### src/rtl/sms32_sbox_layer_seq.sv
// sms32_sbox_layer_seq: sequential S-box layer, x^26 over GF(2^6) mod x^6+x+1, LANES words per beat.
// Optional macro SMS32_LAYER_CNT_EN adds a saturating completed-layer counter output.
`timescale 1ns/1ps
module sms32_sbox_layer_seq #(
    parameter int N_WORDS = 8,
    parameter int LANES   = 1
) (
    input  logic                   clk,
    input  logic                   rst,
    input  logic                   in_valid,
    output logic                   in_ready,
    input  logic [6*N_WORDS-1:0]   in_state,
    output logic                   out_valid,
    input  logic                   out_ready,
    output logic [6*N_WORDS-1:0]   out_state,
    output logic                   busy
`ifdef SMS32_LAYER_CNT_EN
    ,
    output logic [15:0]            layer_cnt
`endif
);
    localparam int NB = N_WORDS / LANES;
    localparam int CW = (NB > 1) ? $clog2(NB) : 1;
    localparam logic [1:0] IDLE = 2'd0;
    localparam logic [1:0] RUN  = 2'd1;
    localparam logic [1:0] DONE = 2'd2;

    if (LANES < 1 || N_WORDS % LANES != 0) begin : g_bad_lanes
        $error("LANES must divide N_WORDS");
    end

    function automatic logic [5:0] gf_mul(input logic [5:0] a, input logic [5:0] b);
        logic [5:0] p;
        logic [5:0] t;
        p = '0;
        t = a;
        for (int i = 0; i < 6; i++) begin
            if (b[i]) p = p ^ t;
            t = {t[4:0], 1'b0} ^ (t[5] ? 6'h03 : 6'h00);
        end
        return p;
    endfunction

    // x^26 = x^16 * x^8 * x^2 via a square chain
    function automatic logic [5:0] sbox(input logic [5:0] x);
        logic [5:0] x2, x4, x8, x16;
        x2  = gf_mul(x, x);
        x4  = gf_mul(x2, x2);
        x8  = gf_mul(x4, x4);
        x16 = gf_mul(x8, x8);
        return gf_mul(gf_mul(x16, x8), x2);
    endfunction

    logic [1:0]           st_q, st_d;
    logic [CW-1:0]        cnt_q, cnt_d;
    logic [6*N_WORDS-1:0] state_q, state_d;
    logic                 last;

    assign last      = cnt_q == CW'(NB - 1);
    assign in_ready  = st_q == IDLE;
    assign busy      = st_q == RUN;
    assign out_valid = st_q == DONE;
    assign out_state = state_q;

    // Next state: load on accept, substitute one beat of words per RUN cycle, release on drain
    always_comb begin
        st_d    = st_q;
        cnt_d   = cnt_q;
        state_d = state_q;
        if (st_q == IDLE && in_valid) begin
            state_d = in_state;
            cnt_d   = '0;
            st_d    = RUN;
        end
        if (st_q == RUN) begin
            for (int l = 0; l < LANES; l++)
                state_d[6*(int'(cnt_q)*LANES+l) +: 6] = sbox(state_q[6*(int'(cnt_q)*LANES+l) +: 6]);
            cnt_d = last ? '0 : cnt_q + 1'b1;
            st_d  = last ? DONE : RUN;
        end
        if (st_q == DONE && out_ready) st_d = IDLE;
    end

    // State registers, cleared asynchronously
    always_ff @(posedge clk or posedge rst) begin
        if (rst) begin
            st_q    <= IDLE;
            cnt_q   <= '0;
            state_q <= '0;
        end else begin
            st_q    <= st_d;
            cnt_q   <= cnt_d;
            state_q <= state_d;
        end
    end

`ifdef SMS32_LAYER_CNT_EN
    logic [15:0] layer_cnt_q;
    assign layer_cnt = layer_cnt_q;

    // Count drained layers, saturating at all-ones
    always_ff @(posedge clk or posedge rst) begin
        if (rst)
            layer_cnt_q <= '0;
        else if (out_valid && out_ready && layer_cnt_q != 16'hFFFF)
            layer_cnt_q <= layer_cnt_q + 16'd1;
    end
`endif
endmodule
### config.mk
export PLATFORM = asap7
export DESIGN_NAME = sms32_sbox_layer_seq
export DESIGN_NICKNAME = d
export VERILOG_FILES = /design/src/rtl/sms32_sbox_layer_seq.sv
export SDC_FILE = /design/constraint.sdc
export NUM_CORES = 1
export LEC_CHECK = 0
export BUFFER_PORTS_ARGS = -buffer_cell BUFx3_ASAP7_75t_R
export CAP_MARGIN = 20
export CELL_PAD_IN_SITES_DETAIL_PLACEMENT = 1
export CELL_PAD_IN_SITES_GLOBAL_PLACEMENT = 1
export CORE_MARGIN = 1
export CORE_UTILIZATION = 46
export CORNER = WC
export CTS_CLUSTER_SIZE = 16
export DETAILED_ROUTE_END_ITERATION = 16
export MAX_ROUTING_LAYER = M5
export PLACE_DENSITY = 0.91
export RECOVER_POWER = 100
export SYNTH_ARGS = -nofsm -noshare
export SYNTH_HDL_FRONTEND = slang
export SYNTH_SLANG_ARGS = --single-unit
### constraint.sdc
# times in ps, capacitances in fF
create_clock -name clk -period 1075 [get_ports clk]
set_clock_uncertainty 20 [all_clocks]
set_input_delay 0 -clock clk [delete_from_list [all_inputs] [get_ports clk]]
set_output_delay 0 -clock clk [all_outputs]
set_load 1 [all_outputs]
Word level (Yosys, flattened, before mapping). Cells that the tools add are included.

Input bits: 52. Output and inout bits: 51. RAM bits: 0. Logic and storage cells: 189. Register bits after elaboration: 53. Memories kept: 0. ROM bits: 0. Bits in latches: 0.

Shift operators: 3. Add/sub/neg operators: 2. Bitwise operators: 60. Eq/ne operators: 3. $mul: 1. $lt $le $gt $ge: 0. Reductions and logical operators: 5. Div/mod/pow operators: 0. Multiplexer cells: 112.

Operator list (count): 6-bit two-way mux (72); 6-bit by 2-bit XOR with 6-bit output (30); 6-bit XOR (30); 48-bit two-way mux (2); 2-bit two-way mux (34); 48-bit bitwise mux (1); 6-bit by 33-bit variable shift with 48-bit output, first input constant (1); 48-bit by 32-bit indexed part select with 6-bit output (1); 6-bit by 33-bit indexed part select with 48-bit output (1); 6-bit negator with 33-bit output (1); 3-bit two-way mux (3); 2-bit by 3-bit multiplier with 5-bit output, first input constant (1); 3-bit by 1-bit adder with 3-bit output, second input constant (1); 3-bit == test, second input constant (1); 3-bit nonzero test (1); 2-bit by 1-bit == test with 1-bit output, second input constant (1); 2-bit == test, second input constant (1); 1-bit logical AND (2); 2-bit zero test (1); 2-bit nonzero test (1).

Longest topological paths before layout. Gate-level depths: netlist of the first run.

Depth after elaboration: 107. Depth in mapped cells: 13. Depth with buffers taken out: 9.

Worst setup path after synthesis of the first run. OpenSTA, ideal clock, no wires.

Path kind: reg-to-reg. Start point: reg cnt_q[1]. End point: reg state_q[5] (netlist: out_state[5]). Path buffers: 3. Library setup time: 34.4 ps. Period minus slack after synthesis: 614.7 ps. Arrival time: 560.3 ps. Stages on the path, launching flop included: 13. Setup slack: 460.3 ps. Data required time: 1020.6 ps. Cells stage by stage: DFFASRHQNx1 BUFx6f NAND2x1 OA211x2 OR3x1 NAND2x1 BUFx2 BUFx3 AND3x1 AO21x1 AO221x1 AO211x2 OA21x2.

Cells in the longest elaborated chain, start to end: 107. Elaborated cells on any way between the ends: 169. Classes of those cells: add/sub (1); mul (1); shift (3); mux (104); bitwise (60).

Ends and longest elaborated chain: from (decl) (RTL line 55) `logic [CW-1:0] cnt_q, cnt_d;`; from (signal assigned) (RTL line 92) `cnt_q <= cnt_d;`; 2-bit by 3-bit multiplier with 5-bit output * (RTL line 77) `state_d[6*(int'(cnt_q)*LANES+l) +: 6] = sbox(state_q[6*(int'(cnt_q)*LANES+l) +: 6]);`; 48-bit by 32-bit indexed part select with 6-bit output (RTL line 77); 6-bit two-way mux / 2-bit two-way mux (equally long branches) (RTL line 38, 39); 6-bit two-way mux / 6-bit by 2-bit XOR with 6-bit output (equally long branches) (RTL line 75, 39); 6-bit XOR (RTL line 38) `if (b[i]) p = p ^ t;`; 6-bit two-way mux (RTL line 38); 6-bit two-way mux (RTL line 75) `if (st_q == RUN) begin`; 6-bit XOR (RTL line 38); [92 not listed]; 6-bit two-way mux (RTL line 75); 6-bit XOR (RTL line 38); 6-bit two-way mux (RTL line 38); 6-bit two-way mux (RTL line 75); 6-bit by 33-bit indexed part select with 48-bit output (RTL line 77); 48-bit bitwise mux * (RTL line 77); 48-bit two-way mux * (RTL line 75); via state_d[5] (RTL line 56) `logic [6*N_WORDS-1:0] state_q, state_d;`; to (signal assigned) (RTL line 93) `state_q <= state_d;`; to (decl) (RTL line 56).

Mark *: on every way through the listed nets, which the timed path passes. The rest lies on a longest branch. The select of a mux whose other input is x is not followed. A chain may end at the register's enable or synchronous reset.

Final worst setup path of the first run.
Start point: reg cnt_q[1]. End point: reg state_q[15] (netlist: out_state[15]).

Cells in the longest elaborated chain, start to end: 107. Elaborated cells on any way between the ends: 169. Classes of those cells: add/sub (1); mul (1); shift (3); mux (104); bitwise (60).

Ends and longest elaborated chain (RTL line): 2-bit by 3-bit multiplier with 5-bit output * (77); 48-bit by 32-bit indexed part select with 6-bit output (77); 6-bit two-way mux / 2-bit two-way mux (equally long branches) (38, 39); 6-bit two-way mux / 6-bit by 2-bit XOR with 6-bit output (equally long branches) (75, 39); 6-bit XOR (38); 6-bit two-way mux (38); 6-bit two-way mux (75); 6-bit XOR (38); [91 not listed]; 6-bit two-way mux (38); 6-bit two-way mux (75); 6-bit XOR (38); 6-bit two-way mux (38); 6-bit two-way mux (75); 6-bit by 33-bit indexed part select with 48-bit output (77); 48-bit bitwise mux * (77); 48-bit two-way mux * (75).

Every way passes the cells marked *; elsewhere a longest branch is shown, timed or not. The select of a mux whose other input is x is not followed.

==> summary.log, run 1 <==
[placed_design] minimum setup slack after placement 251 ps
[yosys] cell area after synthesis 63.4 sq um
[placed_design] quantity of I/O buffers inserted on ports 102
[timing] transition at the pin with the smallest max-transition slack 265 ps
[worst_hold_path] Min-Delay Path Class in -> reg
[yosys] top-area cell type share of the netlist area 31.7%
[timing] Fmax 1080 MHz
[drt] Detail Route M4 WL 304 um
[yosys] mean post-synth cell area 0.122 sq um
[timing] final-layout setup total negative slack 0 ps
[setup_path] WP data arrival 1007 ps
[timing] Final Max Tran Viols 0
[placed_design] number of cells after detailed placement 720
[global_route] maximum number of pins on one net before global-route repair 41
[clock_tree] setup fix buffers added after clock tree synthesis 0
[yosys] cell with the most instances after synthesis INVx1_ASAP7_75t_R
[yosys] leading area contributor after synthesis DFFASRHQNx1_ASAP7_75t_R
[clock_tree] clock tree from TritonCTS done
[run_status] outcome finished, final reports clean
[clock_tree] number of clock buffers inserted by TritonCTS 5
[timing] Final Cycle Share 86.3%
[drt] WL M3 1300 um
[layout] number of antenna cells inserted 0
[setup_path] CP cell instances BUFx2 -> NOR2x1 -> AO32x1 -> AOI21x1 -> NAND2x1 -> AND2x2 -> AO222x2 -> AO32x1 -> OR3x1 -> AO221x1 -> BUFx2
[setup_path] CP endpoint kind flip-flop
[drt] number of routed nets with antenna violations 0
[floorplan] initial cell density of the core 46.8%
[drt] DRT Wirelength 2440 um
[clock_tree] master cell of the clock root buffer BUFx4_ASAP7_75t_R
[floorplan] die extent in x 13.7 um
[yosys] Syn Inst Count 519
[layout] share of cells above drive strength 1 50.4%
[floorplan] Chip Height 13.7 um
[drt] wire length on M2 747 um
[global_route] global-route total usage across every layer 19.9%
[setup_path] type of the worst setup path reg -> reg
[timing] worst setup margin 147 ps
[yosys] post-synthesis async set-or-reset flop share 100%
[yosys] cells taking the most area after synthesis DFFASRHQNx1_ASAP7_75t_R 32%, OA21x2_ASAP7_75t_R 8.2%, AO221x1_ASAP7_75t_R 7.8%
[yosys] simple-gate share of the synthesized area 23.2%
[timing] slew margin rel. 17.3%
[yosys] synthesized-area fraction occupied by adder cells 0.207%
[drt] via/cell ratio 7.82
[clock_tree] clock-pin slew on the worst setup and hold paths 54 ps
[clock_tree] clock insertion delay at the later pin of the skew report 94 ps
[yosys] fraction of the mapped netlist area in compound gates 33.0%
[layout] number of nets in the finished design 823
[timing] min cycle time layout 928 ps
[setup_path] Reg2Reg Depth 11
[worst_hold_path] number of cells on the worst hold path 7
[yosys] sequential element share of the synthesized area 31.7%
[setup_path] CP Max Fanout 26
[drt] initial DRC count 158
[drt] TritonRoute pass-1 iters 4
[layout] Finished Core Util 61.6%
[global_route] vias in the first global route 6224
[floorplan] area inside the core boundary 135 sq um
[global_route] total grt overflow 0
[clock_tree] number of buffers between clock root and the deepest sink 2
[layout] count of placed standard cells in the final layout, fillers left out 858
[floorplan] Top Ports 103
[timing] final setup fails 0
[drt] average detailed-routed wire length per instance 2.84 um
[setup_path] delay of the slowest critical-path stage 172 ps
[setup_path] cell type of the slowest stage on the worst timing path DFFASRHQNx1_ASAP7_75t_R
[setup_path] required time worst endpoint 1154 ps
[drt] overall via count from detail_route 6708
[job] number of max-capacitance violations reported 0
[layout] number of fillers in the final layout 1159
[yosys] Synth top cells by count 78 x INVx1_ASAP7_75t_R, 53 x DFFASRHQNx1_ASAP7_75t_R, 51 x OA21x2_ASAP7_75t_R
[placed_design] final weighted congestion of routability-driven global placement 0.636
[floorplan] floorplan row count 43
[clock_tree] Sinks on Clock Net 53
[placed_design] HPWL after detailed placement 1330 um
[yosys] synth warn 1
[yosys] Yosys cell types 36
[yosys] flip-flop cell with the highest count after synthesis DFFASRHQNx1_ASAP7_75t_R
[timing] Hold Vio Cnt, Final 0
[layout] post-synthesis to final-layout area growth 31.6%
[floorplan] Die Area 189 sq um
[global_route] global-route wire length before repair 3620 um
[yosys] dominant combinational cell family by area after synthesis compound AO/OA/AOI/OAI gates
[setup_path] startpoint types flip-flop
[timing] setup repair after global routing missed its margin no
[drt] number of DRC violations after detailed routing 0
[yosys] area share of xor/xnor cells in the synthesized design 0.253%
[yosys] flops & latches, synth 53
[clock_tree] maximum level of the CTS H-tree 2
==> per-layer routing <==
metal / part of all wire [%] / vias to the layer above / GRT usage, %
M7: 0 / - / -
M6: 0 / 0 / -
M5: 3.7 / 0 / 4.15
M4: 12 / 117 / 3.98
M3: 53 / 724 / 33.8
M2: 31 / 3588 / 31.8
M1: - / 2279 / -
==> registers in the layout, summed over array words and instances, names as in the netlist <==
register	cells
cnt_q	3
st_q	2
out_state	48
==> worst paths after layout <==
| kind | startpoint | end | slack [ps] |
|---|---|---|---|
| max | cnt_q[1] | out_state[15] | 147 |
| min in group asynchronous | rst | cnt_q[1] | 24 |
| max in group asynchronous | rst | out_state[30] | 925 |
| min reg2reg | out_state[12] | out_state[12] | 119 |
| min | in_state[14] | out_state[14] | 14 |
| max reg2reg | cnt_q[1] | out_state[15] | 147 |
==> cells by family after synthesis <==
family / after synthesis
AND/OR/NAND/NOR: 161
other: 1
flip-flops: 53
adder cells (fa/ha/maj): 1
buffers and inverters: 124
XOR/XNOR: 1
AO/OA/AOI/OAI: 178
==> timing repair <==
| item | CTS | global route |
|---|---|---|
| endpoints found under the hold margin | 83 | 0 |
| hold buffers | 130 | 0 |
| gates resized for setup | 0 | 0 |
| setup endpoints to repair | 0 | 0 |
==> area by class of cell <==
| type | instances | area [sq um] | share of cell area (%) |
|---|---|---|---|
| inverters | 80 | 3.54 | 4.25 |
| repair buffers | 237 | 18.0 | 21.6 |
| clock inverters | 3 | 0.525 | 0.630 |
| well taps | 86 | 2.51 | 3.01 |
| tie cells | 53 | 2.32 | 2.78 |
| clock buffers | 5 | 0.510 | 0.612 |
| flip-flops and latches | 53 | 20.1 | 24.1 |
| multi-input cells | 341 | 35.9 | 43.0 |
==> worst max-delay path: cells and delay by family (launching register included) <==
| kind | cells | cell delay (ps) |
|---|---|---|
| DFF | 1 | 172 |
| AOI/OAI and AO/OA | 5 | 275 |
| buffers and inverters | 2 | 156 |
| and+or+nand+nor | 4 | 298 |
==> through the flow <==
step	hold WS, ps	area [sq um]
finish	13.8	83.4
global route	13.4	83.4
CTS	0.777	84.2
detailed placement	19.4	73.7
global placement	17.9	73.7
floorplan	-3.80	65.6
==> cell usage in the layout (no fill, tap or decap) <==
master	netlist	final
AOI22x1_ASAP7_75t_R	6	6
INVx1_ASAP7_75t_R	78	78
AND2x2_ASAP7_75t_R	48	48
NAND2x1_ASAP7_75t_R	44	44
CKINVDCx8_ASAP7_75t_R	0	1
OR4x1_ASAP7_75t_R	5	5
AO221x1_ASAP7_75t_R	34	34
AND2x4_ASAP7_75t_R	1	1
BUFx2_ASAP7_75t_R	29	187
OA21x2_ASAP7_75t_R	51	51
AO211x2_ASAP7_75t_R	3	3
OR5x1_ASAP7_75t_R	6	6
AO222x2_ASAP7_75t_R	1	1
OR2x2_ASAP7_75t_R	2	2
NOR2x1_ASAP7_75t_R	14	14
AOI21x1_ASAP7_75t_R	5	5
DFFASRHQNx1_ASAP7_75t_R	53	53
OA211x2_ASAP7_75t_R	33	33
AO21x1_ASAP7_75t_R	29	30
OR3x1_ASAP7_75t_R	12	13
AO32x1_ASAP7_75t_R	10	10
AND3x1_ASAP7_75t_R	16	16
OAI21x1_ASAP7_75t_R	1	1
BUFx3_ASAP7_75t_R	9	50
AO33x2_ASAP7_75t_R	1	1
BUFx4_ASAP7_75t_R	0	5
XNOR2x2_ASAP7_75t_R	1	1
INVx5_ASAP7_75t_R	0	2
MAJx2_ASAP7_75t_R	1	1
AND4x1_ASAP7_75t_R	10	10
TIEHIx1_ASAP7_75t_R	1	53
OAI22x1_ASAP7_75t_R	1	1
INVx2_ASAP7_75t_R	1	1
AOI211x1_ASAP7_75t_R	2	2
INVx3_ASAP7_75t_R	1	1
NOR3x1_ASAP7_75t_R	2	2
Power of run 1 is not shown: default switching activity piles up to over one toggle a cycle in this logic, so the estimate is an artifact.
==> run 2: changes to the inputs <==
--- a/config.mk
+++ b/config.mk
@@ -10,12 +10,12 @@
 export CELL_PAD_IN_SITES_DETAIL_PLACEMENT = 1
 export CELL_PAD_IN_SITES_GLOBAL_PLACEMENT = 1
 export CORE_MARGIN = 1
-export CORE_UTILIZATION = 46
+export CORE_UTILIZATION = 44
 export CORNER = WC
 export CTS_CLUSTER_SIZE = 16
 export DETAILED_ROUTE_END_ITERATION = 16
 export MAX_ROUTING_LAYER = M5
-export PLACE_DENSITY = 0.91
+export PLACE_DENSITY = 0.87
 export RECOVER_POWER = 100
 export SYNTH_ARGS = -nofsm -noshare
 export SYNTH_HDL_FRONTEND = slang
==> constraint.sdc (replaced) <==
# times in ps, capacitances in fF
create_clock -name clk -period 1010 [get_ports clk]
set_clock_uncertainty 20 [all_clocks]
set_input_delay 0 -clock clk [delete_from_list [all_inputs] [get_ports clk]]
set_output_delay 0 -clock clk [all_outputs]
set_load 1 [all_outputs]
==> summary.log, run 2 (synthesized netlist as in run 1, its figures left out) <==
[layout] number of fillers in the final layout 1150
[layout] count of placed standard cells in the final layout, fillers left out 855
[placed_design] placed inst area 73.7 sq um
[setup_path] required time worst endpoint 1053 ps
[clock_tree] maximum level of the CTS H-tree 2
[global_route] global-route wire length before repair 3280 um
[drt] average detailed-routed wire length per instance 2.53 um
[run_status] outcome finished with violations
[timing] final setup fails 0
[setup_path] CP endpoint kind flip-flop
[layout] most common library cell in the layout ignoring fill and taps BUFx2_ASAP7_75t_R
[drt] Detail Route M4 WL 237 um
[clock_tree] number of clock buffers inserted by TritonCTS 5
[clock_tree] number of gates given a new drive strength after cts 0
[layout] Largest register FFs 48
[clock_tree] clock tree from TritonCTS done
[layout] share of cells above drive strength 1 49.9%
[clock_tree] clock insertion delay at the later pin of the skew report 90 ps
[global_route] total grt overflow 0
[global_route] vias in the first global route 6053
[clock_tree] master cell of the clock root buffer BUFx4_ASAP7_75t_R
[drt] WL M3 1170 um
[layout] Post-Layout Inst Area 82.8 sq um
[drt] initial DRC count 219
[drt] overall via count from detail_route 6498
[timing] Fmax 1120 MHz
[layout] post-synthesis to final-layout area growth 30.7%
[floorplan] Top Ports 103
[drt] number of routed nets with antenna violations 0
[floorplan] die extent in x 14.0 um
[drt] via/cell ratio 7.60
[setup_path] internal reg-to-reg setup slack 116 ps
[timing] transition at the pin with the smallest max-transition slack 410 ps
[drt] TritonRoute pass-1 iters 4
[timing] slew margin rel. -28.3%
[clock_tree] number of buffers between clock root and the deepest sink 2
[timing] setup repair after global routing missed its margin no
[timing] Final Max Tran Viols 64
[timing] final-layout setup total negative slack 0 ps
[placed_design] final weighted congestion of routability-driven global placement 0.615
[setup_path] type of the worst setup path reg -> reg
[floorplan] initial cell density of the core 44.7%
[clock_tree] setup fix buffers added after clock tree synthesis 0
[clock_tree] clock-pin slew on the worst setup and hold paths 47 ps
[placed_design] quantity of I/O buffers inserted on ports 102
[job] number of max-capacitance violations reported 0
[layout] area occupied by multi-input gates 35.9 sq um
[drt] DRT Wirelength 2170 um
[timing] min cycle time layout 894 ps
[drt] number of DRC violations after detailed routing 0
[global_route] global-route total usage across every layer 17.4%
[placed_design] HPWL after detailed placement 1310 um
[layout] number of nets in the finished design 818
[setup_path] CP Max Fanout 18
[setup_path] startpoint types flip-flop
[floorplan] Chip Height 14.0 um
[clock_tree] Sinks on Clock Net 53
[setup_path] WP data arrival 937 ps
[floorplan] floorplan row count 44
[placed_design] number of cells after detailed placement 721
[floorplan] area inside the core boundary 142 sq um
[drt] top layer used by detailed routing M5
[run_status] violated checks slew limit
[drt] wire length on M2 673 um
[layout] FF/Latch Area 20.1 sq um
[worst_hold_path] Min-Delay Path Class in -> reg
[timing] Hold Vio Cnt, Final 0
[layout] commonest non-fill, non-tap cells in the layout 181 x BUFx2_ASAP7_75t_R, 79 x INVx1_ASAP7_75t_R, 53 x DFFASRHQNx1_ASAP7_75t_R, 53 x TIEHIx1_ASAP7_75t_R
[clock_tree] hold-fix buffer count after cts 125
[layout] number of antenna cells inserted 0
[global_route] maximum number of pins on one net before global-route repair 64
[floorplan] Die Area 196 sq um
[timing] Final Cycle Share 88.5%
[run 2: changes by cell type in the layout (fill, tap and decap cells not counted)]
cell / before / now
BUFx2_ASAP7_75t_R: 187 / 181
INVx5_ASAP7_75t_R: 2 / 0
BUFx3_ASAP7_75t_R: 50 / 51
CKINVDCx8_ASAP7_75t_R: 1 / 0
INVx1_ASAP7_75t_R: 78 / 79
INVx3_ASAP7_75t_R: 1 / 2
INVx6_ASAP7_75t_R: 0 / 1
[run 2: worst paths after layout]
path                               start            end  depth (start not counted)
setup / recovery                cnt_q[0]  out_state[18]                         10
hold / removal              in_state[15]  out_state[15]                          5
setup reg to reg                cnt_q[0]  out_state[18]                         10
hold reg to reg            out_state[17]  out_state[17]                          3
max in group asynchronous            rst  out_state[36]                          5
min in group asynchronous            rst  out_state[15]                          5
[run 2: metal layers]
metal | GRT usage, % | vias up
M4 | 3.11 | 100
M2 | 27.5 | 3524
M5 | 3.44 | 0
M7 | - | -
M3 | 30.3 | 605
M6 | - | 0
M1 | - | 2269
[run 2: worst max-delay path: stages, from the launching register on]
cell and delay [ps]:
DFFASRHQNx1_ASAP7_75t_R 174, INVx1_ASAP7_75t_R 90, AND2x2_ASAP7_75t_R 78, AOI211x1_ASAP7_75t_R 72, NAND2x1_ASAP7_75t_R 128, OR5x1_ASAP7_75t_R 66
AND4x1_ASAP7_75t_R 45, AND2x2_ASAP7_75t_R 32, AND3x1_ASAP7_75t_R 68, AO221x1_ASAP7_75t_R 57, BUFx2_ASAP7_75t_R 31
[run 2: final cells by class]
type | count | share of cell area (%)
Clock buffer | 5 | 0.616
Clock inverter | 3 | 0.317
Inverter | 80 | 4.24
Multi-Input combinational cell | 341 | 43.3
Sequential cell | 53 | 24.3
Tap cell | 88 | 3.10
Tie cell | 53 | 2.80
Timing Repair Buffer | 232 | 21.3
[run 2: metrics by stage]
stage	worst slack [ps]	utilization (%)	hold slack, ps
floorplan	395	-	-3.80
finish	116	58.4	0.481
global placement	229	52.0	17.8
detailed placement	213	52.0	19.8
global route	95.4	58.4	0.679
CTS	181	59.0	0.387
Power of run 2 is left out for the same reason.
==> run 3: changes to the inputs <==
--- a/config.mk
+++ b/config.mk
@@ -5,17 +5,18 @@
 export SDC_FILE = /design/constraint.sdc
 export NUM_CORES = 1
 export LEC_CHECK = 0
+export ABC_AREA = 1
 export BUFFER_PORTS_ARGS = -buffer_cell BUFx3_ASAP7_75t_R
 export CAP_MARGIN = 20
 export CELL_PAD_IN_SITES_DETAIL_PLACEMENT = 1
 export CELL_PAD_IN_SITES_GLOBAL_PLACEMENT = 1
 export CORE_MARGIN = 1
-export CORE_UTILIZATION = 44
+export CORE_UTILIZATION = 46
 export CORNER = WC
 export CTS_CLUSTER_SIZE = 16
 export DETAILED_ROUTE_END_ITERATION = 16
 export MAX_ROUTING_LAYER = M5
-export PLACE_DENSITY = 0.87
+export PLACE_DENSITY = 0.88
 export RECOVER_POWER = 100
 export SYNTH_ARGS = -nofsm -noshare
 export SYNTH_HDL_FRONTEND = slang
==> summary.log, run 3 <==
[run_status] outcome finished with violations
[run_status] violated checks setup timing
[timing] Fmax 855 MHz
[yosys] post-synthesis async set-or-reset flop share 100%
[timing] final-layout setup total negative slack -6575 ps
[drt] WL M3 2680 um
[clock_tree] maximum level of the CTS H-tree 2
[setup_path] Reg2Reg Depth 26
[power] final total power 0.0766 mW
[power] Max VDD drop 0.504 mV
[setup_path] delay of the slowest critical-path stage 95 ps
[drt] number of routed nets with antenna violations 0
[clock_tree] Sinks on Clock Net 53
[setup_path] startpoint types flip-flop
[placed_design] quantity of I/O buffers inserted on ports 102
[setup_path] reg-to-reg critical path endpoint out_state[45]
[job] number of max-capacitance violations reported 0
[drt] DRT Wirelength 5010 um
[power] design internal power 0.0493 mW
[timing] final setup fails 48
[global_route] global-route total usage across every layer 25.5%
[layout] share of cells above drive strength 1 49.6%
[power] Gate power share 21.4%
[setup_path] worst setup path startpoint cnt_q[0]
[setup_path] WP data arrival 1209 ps
[yosys] flops & latches, synth 53
[power] Flop pwr share 42.7%
[floorplan] Top Ports 103
[power] share of power burned in the clock network 35.9%
[yosys] top-area cell type share of the netlist area 22.4%
[power] NetSw 0.0251 mW
[drt] via/cell ratio 7.95
[placed_design] minimum setup slack after placement -116 ps
[power] switching power as a share of total power 32.8%
[floorplan] die extent in x 16.0 um
[drt] number of DRC violations after detailed routing 0
[setup_path] type of the worst setup path reg -> reg
[setup_path] cell type of the slowest stage on the worst timing path DFFASRHQNx1_ASAP7_75t_R
[clock_tree] number of buffers between clock root and the deepest sink 2
[setup_path] family with the most delay on the worst path XOR/XNOR gates
[yosys] flip-flop cell with the highest count after synthesis DFFASRHQNx1_ASAP7_75t_R
[global_route] total grt overflow 0
[yosys] cell with the most instances after synthesis NAND2x1_ASAP7_75t_R
[layout] Largest register FFs 48
[drt] initial DRC count 182
[worst_hold_path] Min-Delay Path Class in -> reg
[layout] number of antenna cells inserted 0
[yosys] sequential element share of the synthesized area 22.4%
[layout] count of placed standard cells in the final layout, fillers left out 1381
[placed_design] final weighted congestion of routability-driven global placement 0.682
[timing] worst setup margin -160 ps
[floorplan] initial cell density of the core 46.7%
[drt] TritonRoute pass-1 iters 5
[timing] transition at the pin with the smallest max-transition slack 243 ps
[clock_tree] clock insertion delay at the later pin of the skew report 94 ps
[timing] min cycle time layout 1170 ps
[setup_path] required time worst endpoint 1050 ps
[yosys] cells taking the most area after synthesis DFFASRHQNx1_ASAP7_75t_R 22%, AOI21x1_ASAP7_75t_R 12%, NAND2x1_ASAP7_75t_R 10%
[timing] Final Cycle Share 116%
[clock_tree] clock-pin slew on the worst setup and hold paths 50 ps
[power] P per Cell Area 564 mW/mm^2
[floorplan] Die Area 255 sq um
[yosys] Syn Inst Count 767
[setup_path] CP endpoint kind flip-flop
[placed_design] HPWL after detailed placement 2290 um
[timing] Final Max Tran Viols 0
[setup_path] most prevalent standard cell on the critical path AOI21x1_ASAP7_75t_R
[timing] Fin Hold WS 6.67 ps
[power] static leakage power 2240 nW
[setup_path] startpoint of the most critical register-to-register path cnt_q[0]
[floorplan] area inside the core boundary 192 sq um
[setup_path] Levels on crit path 26
[global_route] global-route wire length before repair 6120 um
[clock_tree] master cell of the clock root buffer BUFx4_ASAP7_75t_R
[yosys] Yosys cell types 31
[global_route] maximum number of pins on one net before global-route repair 58
[floorplan] Chip Height 16.0 um
[global_route] vias in the first global route 9663
[timing] setup repair after global routing missed its margin yes
[setup_path] last element of the critical path out_state[45]
[floorplan] floorplan row count 51
[drt] wire length on M2 1290 um
[layout] most common library cell in the layout ignoring fill and taps BUFx2_ASAP7_75t_R
[setup_path] CP Max Fanout 7
[yosys] synth warn 1
[timing] slew margin rel. 24.0%
[clock_tree] clock tree from TritonCTS done
[drt] Detail Route M4 WL 663 um
[clock_tree] number of clock buffers inserted by TritonCTS 5
[layout] commonest non-fill, non-tap cells in the layout 337 x BUFx2_ASAP7_75t_R, 110 x BUFx3_ASAP7_75t_R, 96 x AOI21x1_ASAP7_75t_R
[drt] average detailed-routed wire length per instance 3.63 um
[layout] post-synthesis to final-layout area growth 51.4%
[placed_design] number of cells after detailed placement 1127
[layout] number of nets in the finished design 1330
[drt] overall via count from detail_route 11000
[yosys] leading area contributor after synthesis DFFASRHQNx1_ASAP7_75t_R
[setup_path] buffers plus inverters on the worst setup path 7
[timing] Hold Vio Cnt, Final 0
[yosys] Synth top cells by count 105 x NAND2x1_ASAP7_75t_R, 102 x INVx1_ASAP7_75t_R, 96 x AOI21x1_ASAP7_75t_R
[yosys] mean post-synth cell area 0.117 sq um
[setup_path] internal reg-to-reg setup slack -160 ps
[yosys] cell area after synthesis 89.7 sq um
[run 3: cell type report]
type,count,area (sq um)
flip-flops and latches,53,20.1
repair inverters,1,0.0875
fillers,1724,56.1
repair buffers,483,39.8
well taps,102,2.97
tie cells,53,2.32
clock buffers,6,0.583
multi-input cells,573,64.7
clock inverters,2,0.175
inverters,108,5.09
[run 3: repair_timing]
action / in CTS / in global routing
hold buffers: 177 / 0
setup buffers: 30 / 40
endpoints found under the setup margin: 48 / 48
resized for setup: 58 / 62
pin swaps: 60 / 69
endpoints found under the hold margin: 78 / 0
gates cloned: 2 / 1
[run 3: worst min path at each step]
stage	depth (start not counted)	start	slack, ps	endpoint
6_report	5	in_state[2]	7	out_state[2]
5_1_grt	5	in_state[2]	4	out_state[2]
4_1_cts	5	in_state[2]	1	out_state[2]
3_5_place_dp	3	in_state[28]	13	out_state[28]
3_3_place_gp	3	in_state[24]	12	out_state[24]
2_1_floorplan	2	in_state[10]	-14	out_state[10]
[run 3: logic make-up after synthesis]
| group | share of synthesized area [%] |
|---|---|
| DFF | 22.4 |
| AOI/OAI and AO/OA | 31.8 |
| xor gates and xnor gates | 9.15 |
| buffers and inverters | 8.60 |
| and+or+nand+nor | 28.0 |
| other | 0.0488 |
[run 3: per-layer routing]
metal / up-vias / global-route usage (%) / part of all wire (%)
M4: 302 / 4.66 / 13
M2: 5912 / 37.0 / 26
M6: 0 / - / 0
M7: - / - / 0
M1: 3450 / - / -
M3: 1318 / 46.6 / 54
M5: 0 / 5.93 / 7.4
[run 3: worst reg2reg max path, delay by kind of cell (launching register included)]
family | cells | stage delay, ps
buffers and inverters | 7 | 250
AND/OR/NAND/NOR | 4 | 127
AO/OA/AOI/OAI | 10 | 321
flip-flops | 1 | 95
XOR/XNOR | 5 | 328
[run 3: power by group through the flow]
stage / clock [mW] / sequential, mW / combinational [mW]
after global placement: 0 / 0.0339 / 0.00759
final: 0.0275 / 0.0327 / 0.0164
after floorplan: 0 / 0.0340 / 0.00300
after global routing: 0.0279 / 0.0327 / 0.0166
after CTS: 0.0254 / 0.0327 / 0.0146
after detailed placement: 0 / 0.0339 / 0.00769
[run 3: metrics by stage]
stage	instance area (sq um)	util [%]
CTS	131	68.1
global placement	112	58.2
floorplan	92.0	-
detailed placement	112	58.2
finish	136	70.8
global route	136	70.8
(Power assumes the default switching activity.)
